$ cat config.mk
export PLATFORM = asap7
export DESIGN_NAME = arm_microsequencer
export DESIGN_NICKNAME = d
export VERILOG_FILES = /design/src/rtl/arm_microsequencer.sv
export SDC_FILE = /design/constraint.sdc
export NUM_CORES = 1
export LEC_CHECK = 0
export ABC_AREA = 1
export BUFFER_PORTS_ARGS = -buffer_cell BUFx2_ASAP7_75t_R
export CORE_AREA = 1 1 11.5 11.7
export CORNER = TC
export CTS_BUF_LIST = BUFx4_ASAP7_75t_R BUFx8_ASAP7_75t_R BUFx16f_ASAP7_75t_R
export CTS_CLUSTER_DIAMETER = 25
export CTS_CLUSTER_SIZE = 12
export DETAILED_ROUTE_END_ITERATION = 6
export DIE_AREA = 0 0 12.5 12.7
export PLACE_DENSITY = 0.45
export SYNTH_ARGS = -nofsm -noshare
export SYNTH_HDL_FRONTEND = slang
export SYNTH_SLANG_ARGS = --single-unit
$ cat constraint.sdc
# times in ps, capacitances in fF
create_clock -name clk -period 320 [get_ports clk]
set_clock_uncertainty 20 [all_clocks]
set_input_delay 64 -clock clk [delete_from_list [all_inputs] [get_ports clk]]
set_output_delay 64 -clock clk [all_outputs]
set_load 2 [all_outputs]
$ cat src/rtl/arm_microsequencer.sv
// Control-unit next-state engine: walks the microstore under ns_ctl commands,
// dispatches to encoder entry states, and tracks MOC waits, halt and retired count.
module arm_microsequencer #(
  parameter logic [6:0] FETCH_STATE = 7'd1,
  parameter logic [6:0] ABORT_STATE = 7'd127,
  parameter int         MOC_TIMEOUT = 16,
  parameter int         CNT_W       = 16
) (
  input  logic             clk,
  input  logic             reset_n,
  input  logic             hold,
  input  logic [2:0]       ns_ctl,
  input  logic [6:0]       ns_target,
  input  logic [6:0]       enc_state,
  input  logic             cond_pass,
  input  logic             moc,
  output logic [6:0]       state,
  output logic             dispatched,
  output logic             halted,
  output logic             mem_fault,
  output logic [CNT_W-1:0] instr_count
);

  localparam int TW = $clog2(MOC_TIMEOUT) + 1;
  localparam logic [TW-1:0] TIMER_LAST = TW'(MOC_TIMEOUT - 1);

  typedef enum logic [2:0] {
    CMD_INC       = 3'b000,
    CMD_JUMP      = 3'b001,
    CMD_DISPATCH  = 3'b010,
    CMD_WAIT_MOC  = 3'b011,
    CMD_COND_JUMP = 3'b100,
    CMD_RET_FETCH = 3'b101,
    CMD_HALT      = 3'b110,
    CMD_RESERVED  = 3'b111
  } nsCmd_e;

  logic [6:0]       stateReg, stateNext;
  logic             dispatchedReg, dispatchedNext;
  logic             haltedReg, haltedNext;
  logic             memFaultReg, memFaultNext;
  logic [CNT_W-1:0] instrCountReg, instrCountNext;
  logic [TW-1:0]    timerReg, timerNext;
  nsCmd_e           cmd;
  logic [6:0]       stateInc;
  logic             timeoutHit;

  // Once halted, the engine ignores the microstore until reset.
  always_comb begin
    cmd = haltedReg ? CMD_HALT : nsCmd_e'(ns_ctl);
  end

  assign stateInc   = stateReg + 7'd1;
  assign timeoutHit = (MOC_TIMEOUT != 0) && (timerReg == TIMER_LAST);

  always_ff @(posedge clk or negedge reset_n) begin
    if (!reset_n) begin
      stateReg      <= '0;
      dispatchedReg <= 1'b0;
      haltedReg     <= 1'b0;
      memFaultReg   <= 1'b0;
      instrCountReg <= '0;
      timerReg      <= '0;
    end else begin
      stateReg      <= stateNext;
      dispatchedReg <= dispatchedNext;
      haltedReg     <= haltedNext;
      memFaultReg   <= memFaultNext;
      instrCountReg <= instrCountNext;
      timerReg      <= timerNext;
    end
  end

  always_comb begin
    stateNext      = stateReg;
    dispatchedNext = 1'b0;
    haltedNext     = haltedReg;
    memFaultNext   = memFaultReg;
    instrCountNext = instrCountReg;
    timerNext      = '0;
    if (hold) begin
      timerNext = timerReg;
    end else begin
      case (cmd)
        CMD_INC:       stateNext = stateInc;
        CMD_JUMP:      stateNext = ns_target;
        CMD_DISPATCH: begin
          if (cond_pass && (enc_state != 7'd0)) begin
            stateNext      = enc_state;
            dispatchedNext = 1'b1;
            instrCountNext = instrCountReg + CNT_W'(1);
          end else begin
            stateNext = FETCH_STATE;
          end
        end
        CMD_WAIT_MOC: begin
          // A late moc in the final wait cycle still counts as success.
          if (moc) begin
            stateNext = stateInc;
          end else if (timeoutHit) begin
            stateNext    = ABORT_STATE;
            memFaultNext = 1'b1;
          end else begin
            timerNext = timerReg + TW'(1);
          end
        end
        CMD_COND_JUMP: stateNext = cond_pass ? ns_target : stateInc;
        CMD_RET_FETCH: stateNext = FETCH_STATE;
        CMD_HALT:      haltedNext = 1'b1;
        CMD_RESERVED:  stateNext = FETCH_STATE;
      endcase
    end
  end

  assign state       = stateReg;
  assign dispatched  = dispatchedReg;
  assign halted      = haltedReg;
  assign mem_fault   = memFaultReg;
  assign instr_count = instrCountReg;

endmodule

# After elaboration in Yosys (flattened, before gate mapping)
# Cells that the tools add are included.
[totals]
register_bits = 31
elab_cells = 41
out_inout_bits = 26
[op_classes]
muxes = 12
n_eq_ne = 9
bitwise = 2
n_reduce_logical = 9
addsub = 3
[op_table]
columns = ["cell", "count"]
rows = [
  ["7-bit one-hot mux with 6 select lines", 1],
  ["7-bit two-way mux", 4],
  ["16-bit by 1-bit adder with 16-bit output, second input constant", 1],
  ["5-bit two-way mux", 3],
  ["3-bit equality test, second input constant", 4],
  ["7-bit by 1-bit adder with 7-bit output, second input constant", 1],
  ["7-bit nonzero test", 1],
  ["3-bit by 2-bit equality test with 1-bit output, second input constant", 2],
  ["3-bit AND reduction", 2],
  ["6-bit nonzero test", 1],
  ["5-bit by 1-bit adder with 5-bit output, second input constant", 1],
  ["5-bit by 4-bit equality test with 1-bit output, second input constant", 1],
  ["4-bit AND reduction", 1],
  ["3-bit by 1-bit equality test with 1-bit output, second input constant", 1],
  ["3-bit zero test", 1],
  ["1-bit two-way mux", 3],
  ["3-bit two-way mux", 1],
  ["3-bit != test, second input constant", 1],
  ["1-bit inverter", 2],
  ["2-bit AND reduction", 1],
  ["2-bit OR reduction", 1],
  ["1-bit logical AND", 1],
]

# Depth between registers and ports, before layout
# Gate-level depths: netlist of run 1.
[logic_depth]
word_depth = 5
ltp_mapped = 9
mapped_depth_nobuf = 9

# Worst setup path after synthesis of run 1
# No wires, ideal clock.
[synth_path]
path_type = "register -> register"
startpoint = "reg haltedReg, in the netlist halted"
endpoint = "reg instrCountReg[4], in the netlist instr_count[4]"
n_path_buf = 0
slack_ps = 43.9
t_arrival_ps = 230.2
required_ps = 274.1
stages_incl_launch_ff = 9
period_less_slack_ps = 276.1
setup_ps = 25.9
cell_sequence = "DFFASRHQNx1 -> NAND2x2 -> INVx3 -> NAND2x2 -> NOR3x2 -> NAND2x2 -> INVx3 -> NAND2x2 -> XOR2x1"
[synth_via]
elab_chain_cells = 3
[synth_rtl]
columns = ["element", "line_no", "text"]
rows = [
  ["start: declaration", "40", "logic haltedReg, haltedNext;"],
  ["start signal: assignment", "67", "haltedReg <= haltedNext;"],
  ["3-bit two-way mux", "50", "cmd = haltedReg ? CMD_HALT : nsCmd_e'(ns_ctl);"],
  ["3-bit by 2-bit equality test with 1-bit output", "84", "case (cmd)"],
  ["3-bit AND reduction (no source line)", "--", ""],
  ["end signal: assignment", "69", "instrCountReg <= instrCountNext;"],
  ["end: declaration", "42", "logic [CNT_W-1:0] instrCountReg, instrCountNext;"],
]
# No other way between the ends.
# A chain may end at the register's enable or synchronous reset.

# Worst setup path after layout of run 1
[layout_path]
startpoint = "reg instrCountReg[2], in the netlist instr_count[2]"
endpoint = "reg instrCountReg[7], in the netlist instr_count[7]"
[layout_via]
elab_chain_cells = 1
[layout_rtl]
columns = ["element", "line_no", "text"]
rows = [
  ["16-bit by 1-bit adder with 16-bit output", "91", "instrCountNext = instrCountReg + CNT_W'(1);"],
]
# No other way between the ends.

==> reports/summary.md, run 1 <==
The run finished with clean final reports. The tools report the nature of the critical path endpoint as a flop. The cell depth of the worst flop-to-flop path was 6; the final antenna-violating net count was 0. The final net count was 336; the layout filler cell count was 572.

The clock tree synthesis step divided the H-tree into 2 levels. The initial DRC count is 59, and the share of the cycle needed by the critical path after routing is 0.908. The max-slew headroom at the worst pin was 0.548.

By area the synthesized netlist is led by DFFASRHQNx1_ASAP7_75t_R, NOR2x1_ASAP7_75t_R, INVx1_ASAP7_75t_R. Along the worst path, the maximum fanout reaches 4. CTS placed an instance of BUFx4_ASAP7_75t_R at the clock tree root.

Worst hold path class: primary input to flop. The startpoint identified for the worst register-to-register timing path is instr_count[2]$_DFFE_PN0P_. The floorplan step defined a die boundary enclosing 159 um^2. The terminating pin of the worst hold path is state[1]$_DFFE_PN0P_. Data on the critical path arrives at its endpoint at 311 ps. The worst-case IR drop observed on VDD is 2990 uV. The number of warnings issued by yosys is 1, and the clock tree buffer depth is 2. Timing-limited maximum frequency: 3440 MHz.

Walking the worst path, the cells encountered are NOR2x1, NAND3x1, INVx1, NAND3x2, NOR2x1, XOR2x2. The overall global routing resource usage is 0.0476. The leading register cell type out of synthesis is DFFASRHQNx1_ASAP7_75t_R. The run gives 0 ps as the setup TNS. The count of pins over their slew limit came out at 0.

In the synthesized netlist, the cells that appear most often are INVx1_ASAP7_75t_R, NOR2x1_ASAP7_75t_R, DFFASRHQNx1_ASAP7_75t_R, NAND2x1_ASAP7_75t_R, AOI21x1_ASAP7_75t_R. For the half-perimeter wire length after detailed placement, the log shows 477 um. Clock transition at the registers of the reported paths: 21 ps.

Cell occurring most often along the worst timing path: NOR2x1_ASAP7_75t_R. Most common cell in the netlist: INVx1_ASAP7_75t_R. Synthesis produced a netlist whose cell count is 225.

The category of the most critical setup path is flop to flop. The run gives 0 as the number of setup violations in the final report. The placement row count was 39.

The worst hold path was traced through 3 stages. For the area taken by flip-flops and latches, the log shows 11.8 um^2. The number of search-and-repair iterations in the first detailed-routing pass was 2; the maximum single-stage delay on the critical path was 75 ps. The floorplan step defined a core boundary enclosing 110 um^2. Across all setup checks in the final design, the least slack found is 29.4 ps. The share of cells above drive strength 1 was 0.305.

For the I/O pin total, the log shows 48. The first global-routing pass estimated 975 um of wire. The routed design has 592 um of wire.

For the number of hold violations in the final report, the log shows 0. The analysis attributes to cell leakage a power of 28.6 nW. Once placement completed, the tool counted placed cells totaling 385. Counting I/O delays and the setup requirement, the final critical path takes 291 ps. Data on the critical path is required at its endpoint by 340 ps. The number of gates resized after CTS was 0. Relative to the synthesized area, the layout overhead comes to 27.8%. The largest net degree at the start of global routing came out at 32. The worst flop-to-flop path endpoint was instr_count[7]$_DFFE_PN0P_.

The number of different library cells used by synthesis comes to 27. Hold timing on the final database bottoms out at a slack of 8.76 ps. Power density over cell area: 9070 nW/um^2.

TritonCTS created 5 clock buffers. The number of antenna diodes in the final layout is 0. The fraction of the yosys area taken by sequential cells was 0.393; the number of buffers added on ports was 47. For flop-to-flop paths, the worst setup slack is 29 ps. After detailed routing, the number of remaining DRC violations is 0. The tool flagged a number of max-cap violations equal to 0. The later pin in the worst-skew pair is clocked with a latency of 54 ps. Counting every sink on the clock net gives 31. The leading area contributor after synthesis is DFFASRHQNx1_ASAP7_75t_R.

The netlist area before placement is 29.9 um^2. The routed layout has 2,087 vias. The die outline width came out at 12.5 um. The worst setup path is launched from a flop. For the effective utilization at floorplan, the log shows 0.273.

In the final layout, the multi-input gates occupy 15.8 um^2. At the end of routability-driven placement, the weighted congestion stood at 0.521. The worst hold path begins at ns_target[1]. Worst setup timing slack at the placement stage: 5.32 ps. Summed over all layers, the global routing overflow is 0. After synthesis the netlist holds a flip-flop and latch count of 31.

Summing all non-filler instances in the final layout gives an area of 38.2 um^2. The height of the die came out at 12.7 um. At the pin with the least slew margin, the transition time is 145 ps. The run gives 2,032 as the number of global-route vias before repair. Setup repair after global routing left no endpoint under its margin. The async set-or-reset flop fraction in the synthesized netlist is 1.00, and the number of standard cells in the layout, taps in and fillers out is 393. The average cell area after synthesis works out to 0.133 um^2. The area share of the largest cell type after synthesis works out to 0.393. Once the clock tree was built, the setup fixing pass inserted 0 buffers. TritonCTS built the clock tree. The routed via count divided by cell count is 5.31. In this run, post-CTS hold repair placed 0 buffers. The wire length per cell works out to 1.51 um. For the cell area after placement, the log shows 37.3 um^2. The slowest cell on the critical path is DFFASRHQNx1_ASAP7_75t_R.
## cell usage in the layout, fill, tap and decap left out
cell,instances
AO21x1_ASAP7_75t_R,8
BUFx4_ASAP7_75t_R,5
NOR3x1_ASAP7_75t_R,4
AO32x1_ASAP7_75t_R,1
AND3x1_ASAP7_75t_R,9
BUFx2_ASAP7_75t_R,47
NAND3x1_ASAP7_75t_R,6
OA21x2_ASAP7_75t_R,8
INVx1_ASAP7_75t_R,45
NAND3x2_ASAP7_75t_R,1
BUFx3_ASAP7_75t_R,6
OAI21x1_ASAP7_75t_R,8
XOR2x2_ASAP7_75t_R,7
INVx3_ASAP7_75t_R,2
AOI211x1_ASAP7_75t_R,1
INVx4_ASAP7_75t_R,1
NOR2x1_ASAP7_75t_R,36
AND2x2_ASAP7_75t_R,9
OR3x1_ASAP7_75t_R,3
TIEHIx1_ASAP7_75t_R,31
NAND2x1_ASAP7_75t_R,18
INVx2_ASAP7_75t_R,1
NOR2x2_ASAP7_75t_R,2
NOR3x2_ASAP7_75t_R,1
AOI21x1_ASAP7_75t_R,11
AOI22x1_ASAP7_75t_R,5
BUFx8_ASAP7_75t_R,2
DFFASRHQNx1_ASAP7_75t_R,31
XOR2x1_ASAP7_75t_R,1
OR4x1_ASAP7_75t_R,1
NAND2x2_ASAP7_75t_R,4
## sequential cells by signal, indices dropped and copies added, names as in the netlist
name and count:
mem_fault 1, dispatched 1, halted 1, state 7, timerReg 5, instr_count 16
## worst max-delay path by stage
stage	start	end	cells past startpoint	slack (ps)
floorplan	halted$_DFFE_PN0P_	instr_count[4]$_DFFE_PN0P_	8	44
global placement	ns_ctl[2]	state[5]$_DFFE_PN0P_	9	12
detailed placement	ns_ctl[2]	state[5]$_DFFE_PN0P_	9	5
CTS	instr_count[2]$_DFFE_PN0P_	instr_count[7]$_DFFE_PN0P_	6	27
global route	halted$_DFFE_PN0P_	state[5]$_DFFE_PN0P_	7	15
finish	instr_count[2]$_DFFE_PN0P_	instr_count[7]$_DFFE_PN0P_	6	29
## power by group
part           leakage, nW  internal, mW  total (mW)  switching (mW)
Clock                 1.18        0.0504      0.0915          0.0411
Combinational         22.1        0.0567       0.121          0.0638
Sequential            5.34         0.115       0.135          0.0197
## stage by stage
stage | util | total power, mW
after floorplan | - | 0.223
after global placement | 0.340 | 0.260
after detailed placement | 0.340 | 0.259
after CTS | 0.348 | 0.351
after global routing | 0.348 | 0.363
final | 0.348 | 0.347
## final cells by class
type                    instances  area share
tie cells                      31      0.0355
clock buffers                   7      0.0225
multi-input cells             144       0.413
clock inverters                 1     0.00229
flip-flops and latches         31       0.307
repair buffers                 53       0.103
inverters                      48      0.0568
well taps                      78      0.0595
## cell families (layout without fill, tap and decap cells)
group           Yosys count  in the layout  synth area share
xor+xnor                  8              8            0.0434
other cells               1             31           0.00146
simple gates             94             94             0.325
compound gates           42             42             0.159
buf+inv                  49            109            0.0785
flops                    31             31             0.393
## critical path: cells and delay by family, from the launching register on
kind                      cells  cell delay (ps)
xor gates and xnor gates      1               38
buffers and inverters         1               29
DFF                           1               75
and+or+nand+nor               4              113
## metal layers
layer | track usage | vias up | routed length [um]
M5 | 0.0142 | 0 | 17
M6 | 0 | 0 | 0
M3 | 0.0852 | 73 | 265
M7 | 0 | - | 0
M4 | 0.0236 | 23 | 55
M1 | - | 844 | -
M2 | 0.113 | 1147 | 253
(Power assumes the default switching activity.)
==> run 2: changes to the inputs <==
- PLACE_DENSITY: 0.45 -> 0.47
- clock period: 320 -> 230 ps (I/O delays scaled with it)
==> reports/summary.md, run 2 (synthesis gave the netlist of run 1 again) <==
The run finished, with violations left. The checks that failed: setup timing. The number of hold violations in the final report was 0 (unchanged).

Nature of the critical path endpoint: a flop. Final net count: 428 (+27%). For the number of inserted diodes, the log shows 0 (unchanged). The share of total power consumed by net switching works out to 0.331 (-0.0284). The run gives 48.2 um^2 (+26%) as the final non-filler cell area.

The final antenna-violating net count was 0 (unchanged); the I/O pin total was 48 (unchanged). Max-slew headroom at the worst pin: 0.557 (+0.00960). The number of buffers added on ports came out at 47 (unchanged).

The post-route worst setup slack was -37.6 ps (-67.0 ps). TritonCTS built the clock tree. The CTS sink count was 31 (unchanged). Largest net degree at the start of global routing: 32 (unchanged). The routing usage on M2 came out at 0.121 (+0.00801). The worst hold path belongs to the class primary input to asynchronous set/reset pin. The tools report the total die area as 159 um^2 (unchanged).

The reported leakage power came out at 49.3 nW (+72%). From synthesis to final layout, the design area changed by 61.3%. The internal reg-to-reg setup slack is -38 ps (-67 ps).

The tools report the cell-internal power as 0.390 mW (+75%). The tools report the number of max-capacitance violations reported as 0 (unchanged). Sequential power share: 0.302 (-0.086). The tools report the clock latency at the later pin of the worst-skew pair as 54 ps (about the same).

The proportion of power drawn by combinational gates is 0.474 (+0.126), and the effective utilization at floorplan is 0.273 (unchanged). The switching power came out at 0.193 mW (+55%). The clock transition at the registers of the reported paths is 21 ps (about the same), and the total global routing overflow is 0 (unchanged).

The clock tree buffer depth is 2 (unchanged). Number of search-and-repair iterations in the first detailed-routing pass: 2 (unchanged). Setup repair after global routing could not meet its margin everywhere. The run gives 41.5 um^2 (+11%) as the cell area after placement. The category of the worst setup path launch point was a flop. The timing-limited maximum frequency is 3740 MHz (+8.6%).

The total vias in the final route is 2,467 (+18%), and the peak supply drop is 4800 uV (+61%). Root buffer selected by CTS: BUFx4_ASAP7_75t_R. The maximum fanout encountered on the critical timing path works out to 6 (+2). The M3 layer usage reported by global route was 0.108 (+0.0225); the post-route minimum period was 268 ps (-23.0 ps). CTS buffer count: 5 (unchanged).

Leaving out fill and tap cells, the most frequent cell in the layout is BUFx3_ASAP7_75t_R. The placer congestion estimate is 0.518 (-0.54%), and the count of pins over their slew limit is 0 (unchanged). In the layout the commonest cells are BUFx3_ASAP7_75t_R, NOR2x1_ASAP7_75t_R, BUFx2_ASAP7_75t_R. The run gives 0.224 (-0.040) as the clock power share.

The layout filler cell count was 575 (+0.52%). The busiest metal layer after global routing is M2. The logs give 2,460 (+21%) for the number of global-route vias before repair and 17 (-71%) for the initial DRC count. The category of the most critical setup path is flop to flop. The routed via count divided by cell count was 5.09 (-4.2%); the core area was 110 um^2 (unchanged).

The M4 usage was 0.0223 (-0.00128). The tools report the worst hold slack after final layout as 7.32 ps (-1.44 ps). The power density over cell area came out at 12,100 nW/um^2 (+33%). The worst setup timing slack at the placement stage was -44.6 ps (-49.9 ps); the share of cells above drive strength 1 was 0.521 (+0.216). For the count of unresolved DRC violations after routing, the log shows 0 (unchanged). The number of setup violations in the final report is 42 (+42), and the height of the die is 12.7 um (unchanged). The overall global routing resource usage was 0.0536 (+0.00598). The wire length per cell is 1.38 um (-8.4%).

For the H-tree level count, the log shows 2 (unchanged). The required time at the worst-slack endpoint was 246 ps (-94 ps); the arrival time of the worst setup path was 284 ps (-27 ps). The slew at the pin closest to its max-slew limit is 142 ps (-3.07 ps).

The die outline width was 12.5 um (unchanged). For the routed wire length, the log shows 669 um (+13%). The half-perimeter wire length after detailed placement came out at 520 um (+9.0%). The share of the cycle needed by the critical path after routing came out at 1.16 (+0.255). The flip-flop count of the largest register, all copies and words added is 16 (unchanged). The placement row count was 39 (unchanged); the global-route wire length before repair was 1.11 mm (+14%).
[run 2: layout make-up]
| type | count | area (um^2) | share of cell area |
|---|---|---|---|
| tie cells | 31 | 1.36 | 0.0281 |
| inverters | 48 | 2.49 | 0.0517 |
| flip-flops and latches | 31 | 11.8 | 0.244 |
| repair buffers | 145 | 13.2 | 0.273 |
| multi-input cells | 144 | 16.3 | 0.337 |
| clock buffers | 8 | 0.962 | 0.0199 |
| well taps | 78 | 2.27 | 0.0471 |
[run 2: power groups by stage]
| stage | Sequential [mW] | Combinational (mW) | Clock [mW] |
|---|---|---|---|
| finish | 0.176 | 0.276 | 0.130 |
| global route | 0.178 | 0.291 | 0.138 |
| CTS | 0.176 | 0.263 | 0.133 |
| detailed placement | 0.186 | 0.209 | 0 |
| global placement | 0.185 | 0.208 | 0 |
| floorplan | 0.189 | 0.122 | 0 |
[run 2: what timing repair did]
| action | in CTS | in global routing |
|---|---|---|
| endpoints found under the hold margin | 37 | 0 |
| setup endpoints to repair | 50 | 50 |
| hold buffers | 7 | 0 |
| setup buffers | 31 | 10 |
| pin swaps | 18 | 5 |
| gates resized for setup | 48 | 13 |
[run 2: through the flow]
step	setup TNS, ps	instances	total power, mW	utilization
floorplan	-684	255	0.311	-
global placement	-974	430	0.393	0.378
detailed placement	-988	430	0.395	0.378
CTS	-1001	475	0.572	0.427
global route	-1313	485	0.608	0.440
finish	-911	485	0.582	0.440
[run 2: worst paths after layout]
check                                   startpoint                    endpoint  cells after the start
hold reg to reg            timerReg[4]$_DFFE_PN0N_     timerReg[4]$_DFFE_PN0N_                      1
setup / recovery                halted$_DFFE_PN0P_  instr_count[4]$_DFFE_PN0P_                      8
min in group clk                      ns_target[3]        state[3]$_DFFE_PN0P_                      4
max in group asynchronous                  reset_n  instr_count[1]$_DFFE_PN0P_                      2
setup reg to reg                halted$_DFFE_PN0P_  instr_count[4]$_DFFE_PN0P_                      8
hold / removal                             reset_n        state[2]$_DFFE_PN0P_                      2
[run 2: worst max-delay path: stages (launching register included)]
cell and delay, ps:
DFFASRHQNx1_ASAP7_75t_R 70, NAND2x2_ASAP7_75t_R 25, INVx3_ASAP7_75t_R 12, NAND2x2_ASAP7_75t_R 19
NOR3x2_ASAP7_75t_R 30, NAND2x2_ASAP7_75t_R 24, INVx3_ASAP7_75t_R 11, NAND2x2_ASAP7_75t_R 12
XOR2x1_ASAP7_75t_R 22
[run 2: metal layers]
| metal | routed length (um) | part of all wire | up-vias |
|---|---|---|---|
| M4 | 61 | 0.091 | 17 |
| M6 | 0 | 0 | 0 |
| M7 | 0 | 0 | - |
| M3 | 322 | 0.48 | 91 |
| M1 | - | - | 1026 |
| M5 | 13 | 0.019 | 0 |
| M2 | 272 | 0.41 | 1333 |
==> run 3: changes to the inputs <==
- GPL_ROUTABILITY_DRIVEN: default -> 0
- PLACE_DENSITY: 0.47 -> 0.45
- clock period: 230 -> 295 ps (I/O delays scaled with it)
==> reports/summary.md, run 3 (synthesis gave the netlist of run 1 again) <==
The run finished with clean final reports. The logs give 110 um^2 (unchanged) for the core area and 31 (unchanged) for the CTS sink count. The initial DRC count is 36 (+19), and the sum of M3 wire segment lengths after detailed routing is 265 um (-18%). The number of gates resized after CTS was 0 (-100%). For the reported leakage power, the log shows 31.0 nW (-37%). The logs give 2 (unchanged) for the clock tree buffer depth and 55 ps (about the same) for the clock latency at the later pin of the worst-skew pair. Number of standard cells in the layout, taps in and fillers out: 406 (-16%). STA classifies the critical path endpoint as a flop. The share of the cycle needed by the critical path after routing works out to 0.935 (-0.229).

The power density over cell area is 9420 nW/um^2 (-22%), and the number of max-capacitance violations reported is 0 (unchanged). Half-perimeter wire length after detailed placement: 488 um (-6.1%). TritonCTS built the clock tree. The tools report the overall global routing resource usage as 0.0482 (-0.00545). The area taken by flip-flops and latches is 11.8 um^2 (unchanged). Tracing the worst setup path back leads to its startpoint at timerReg[1]$_DFFE_PN0N_. The number of inserted diodes was 0 (unchanged). CTS placed an instance of BUFx4_ASAP7_75t_R at the clock tree root. The share of cells above drive strength 1 was 0.332 (-0.189).

The CTS buffer count was 5 (unchanged); the post-route minimum period was 276 ps (+8.07 ps). The count of unresolved DRC violations after routing came out at 0 (unchanged). The flip-flop count of the largest register, all copies and words added is 16 (unchanged).

The tools report the number of search-and-repair iterations in the first detailed-routing pass as 2 (unchanged). The number of setup buffers added after CTS was 0 (-100%); the number of global-route vias before repair was 2,088 (-15%). The tools report the cell count after placement as 398 (-7.4%).

The tightest min-delay check is of the primary input to flop type. For the total vias in the final route, the log shows 2,159 (-12%). The wire length the detailed router placed on M2 came out at 262 um (-3.7%). The run gives 3630 MHz (-2.9%) as the timing-limited maximum frequency.

The cell occurring most often along the worst timing path is NAND2x1_ASAP7_75t_R. The maximum fanout encountered on the critical timing path was 5 (-1). Wire length per cell: 1.47 um (+6.6%). The library cell used most frequently in the layout, excluding fill and tap cells, is BUFx2_ASAP7_75t_R. Number of buffers added on ports: 47 (unchanged).

The cell area after placement is 38.5 um^2 (-7.2%), and the number of setup violations in the final report is 0 (-100%). The effective utilization at floorplan is 0.273 (unchanged), and the core utilization of the finished layout is 0.358 (-0.0816). Leaving out fill and tap cells, the most frequent cells in the layout are BUFx2_ASAP7_75t_R, INVx1_ASAP7_75t_R, NOR2x1_ASAP7_75t_R. The run gives 0 (unchanged) as the number of hold violations in the final report. The run gives 0 (unchanged) as the count of pins over their slew limit. Die outline width: 12.5 um (unchanged).

Traced cell by cell, the critical path runs through NOR2x1, NAND2x1, NOR2x1, NAND2x1, NAND2x1, NAND2x1, BUFx6f, AND2x2, AOI21x1. The logs give 39.3 um^2 (-19%) for the final non-filler cell area and 48 (unchanged) for the I/O pin total. The total die area is 159 um^2 (unchanged), and the global-route wire length before repair is 981 um (-12%).

The total global routing overflow came out at 0 (unchanged). Category of the worst setup path launch point: a flop. The run gives 0 ps (+911 ps) as the setup TNS. The routed wire length is 597 um (-11%). Setup repair after global routing left no endpoint under its margin. Compared with the post-synthesis result, the final layout area differs by 31.3%.

The startpoint identified for the worst register-to-register timing path is timerReg[1]$_DFFE_PN0N_. The critical path is of the flop to flop type. The final antenna-violating net count is 0 (unchanged).

The worst hold path begins at ns_target[2]. Layout filler cell count: 599 (+4.2%). Height of the die: 12.7 um (unchanged). The H-tree level count is 2 (unchanged), and the area taken by multi-input logic gates is 15.8 um^2 (-3.0%).

The worst hold slack after final layout was 2.60 ps (-4.72 ps); the slew at the pin closest to its max-slew limit was 145 ps (+3.74 ps). The slowest stage of the critical path is the DFFASRHQNx1_ASAP7_75t_R cell. The tools report the placement row count as 39 (unchanged). The final net count was 349 (-18%); the max-slew headroom at the worst pin was 0.545 (-0.0117).

The peak supply drop is 3910 uV (-18%). For the total of hold buffers inserted after clock tree synthesis, the log shows 0 (-7). The largest net degree at the start of global routing is 32 (unchanged). The clock transition at the registers of the reported paths is 22 ps (about the same). The M4 wire length is 50 um (-18%). The routed via count divided by cell count came out at 5.32 (+4.5%).

Maximum single-stage delay on the critical path: 66 ps (-4 ps). The required time at the worst-slack endpoint was 313 ps (+67 ps); the arrival time of the worst setup path was 294 ps (+10 ps).
[run 3: cell count changes in the layout (fill, tap and decap cells not counted), sizes merged]
cell  previous run  this run
BUF            153        72
INV             48        50
[run 3: layout make-up]
type,count,area share
inverters,48,0.0553
multi-input cells,144,0.401
repair buffers,66,0.131
well taps,78,0.0579
tie cells,31,0.0345
flip-flops and latches,31,0.299
clock inverters,2,0.00334
clock buffers,6,0.0174
[run 3: metrics by stage]
step | setup slack (ps) | power [mW]
finish | 19.3 | 0.370
global route | 1.49 | 0.388
CTS | 16.8 | 0.375
detailed placement | 5.49 | 0.285
global placement | 6.38 | 0.284
floorplan | 18.9 | 0.242
[run 3: critical path, delay by kind of cell (launching register included)]
family | cells | cell delay, ps
buffers and inverters | 1 | 25
AO/OA/AOI/OAI | 1 | 12
AND/OR/NAND/NOR | 7 | 133
flip-flops | 1 | 66
[run 3: where the power goes]
group | leakage (nW) | total (mW) | internal, mW | switching [mW]
Combinational | 24.7 | 0.135 | 0.0647 | 0.0704
Sequential | 5.34 | 0.145 | 0.125 | 0.0204
Clock | 0.964 | 0.0901 | 0.0441 | 0.0460
Total | 31.0 | 0.370 | 0.233 | 0.137
[run 3: worst paths after layout]
path,to,slack (ps),cells after the start
max,state[0]$_DFFE_PN0P_,19,9
min,state[2]$_DFFE_PN0P_,3,3
max reg2reg,state[0]$_DFFE_PN0P_,19,9
min reg2reg,mem_fault$_DFFE_PN0P_,35,1
max in group asynchronous,instr_count[12]$_DFFE_PN0P_,218,1
min in group asynchronous,state[2]$_DFFE_PN0P_,4,1
[run 3: layer usage]
layer  global-route usage  vias to the layer above  share of wire
M6                      0                        0              0
M5                 0.0144                        0          0.028
M3                 0.0892                       87           0.44
M7                      0                        -              0
M2                  0.114                     1180           0.44
M1                      -                      869              -
M4                 0.0203                       23          0.084
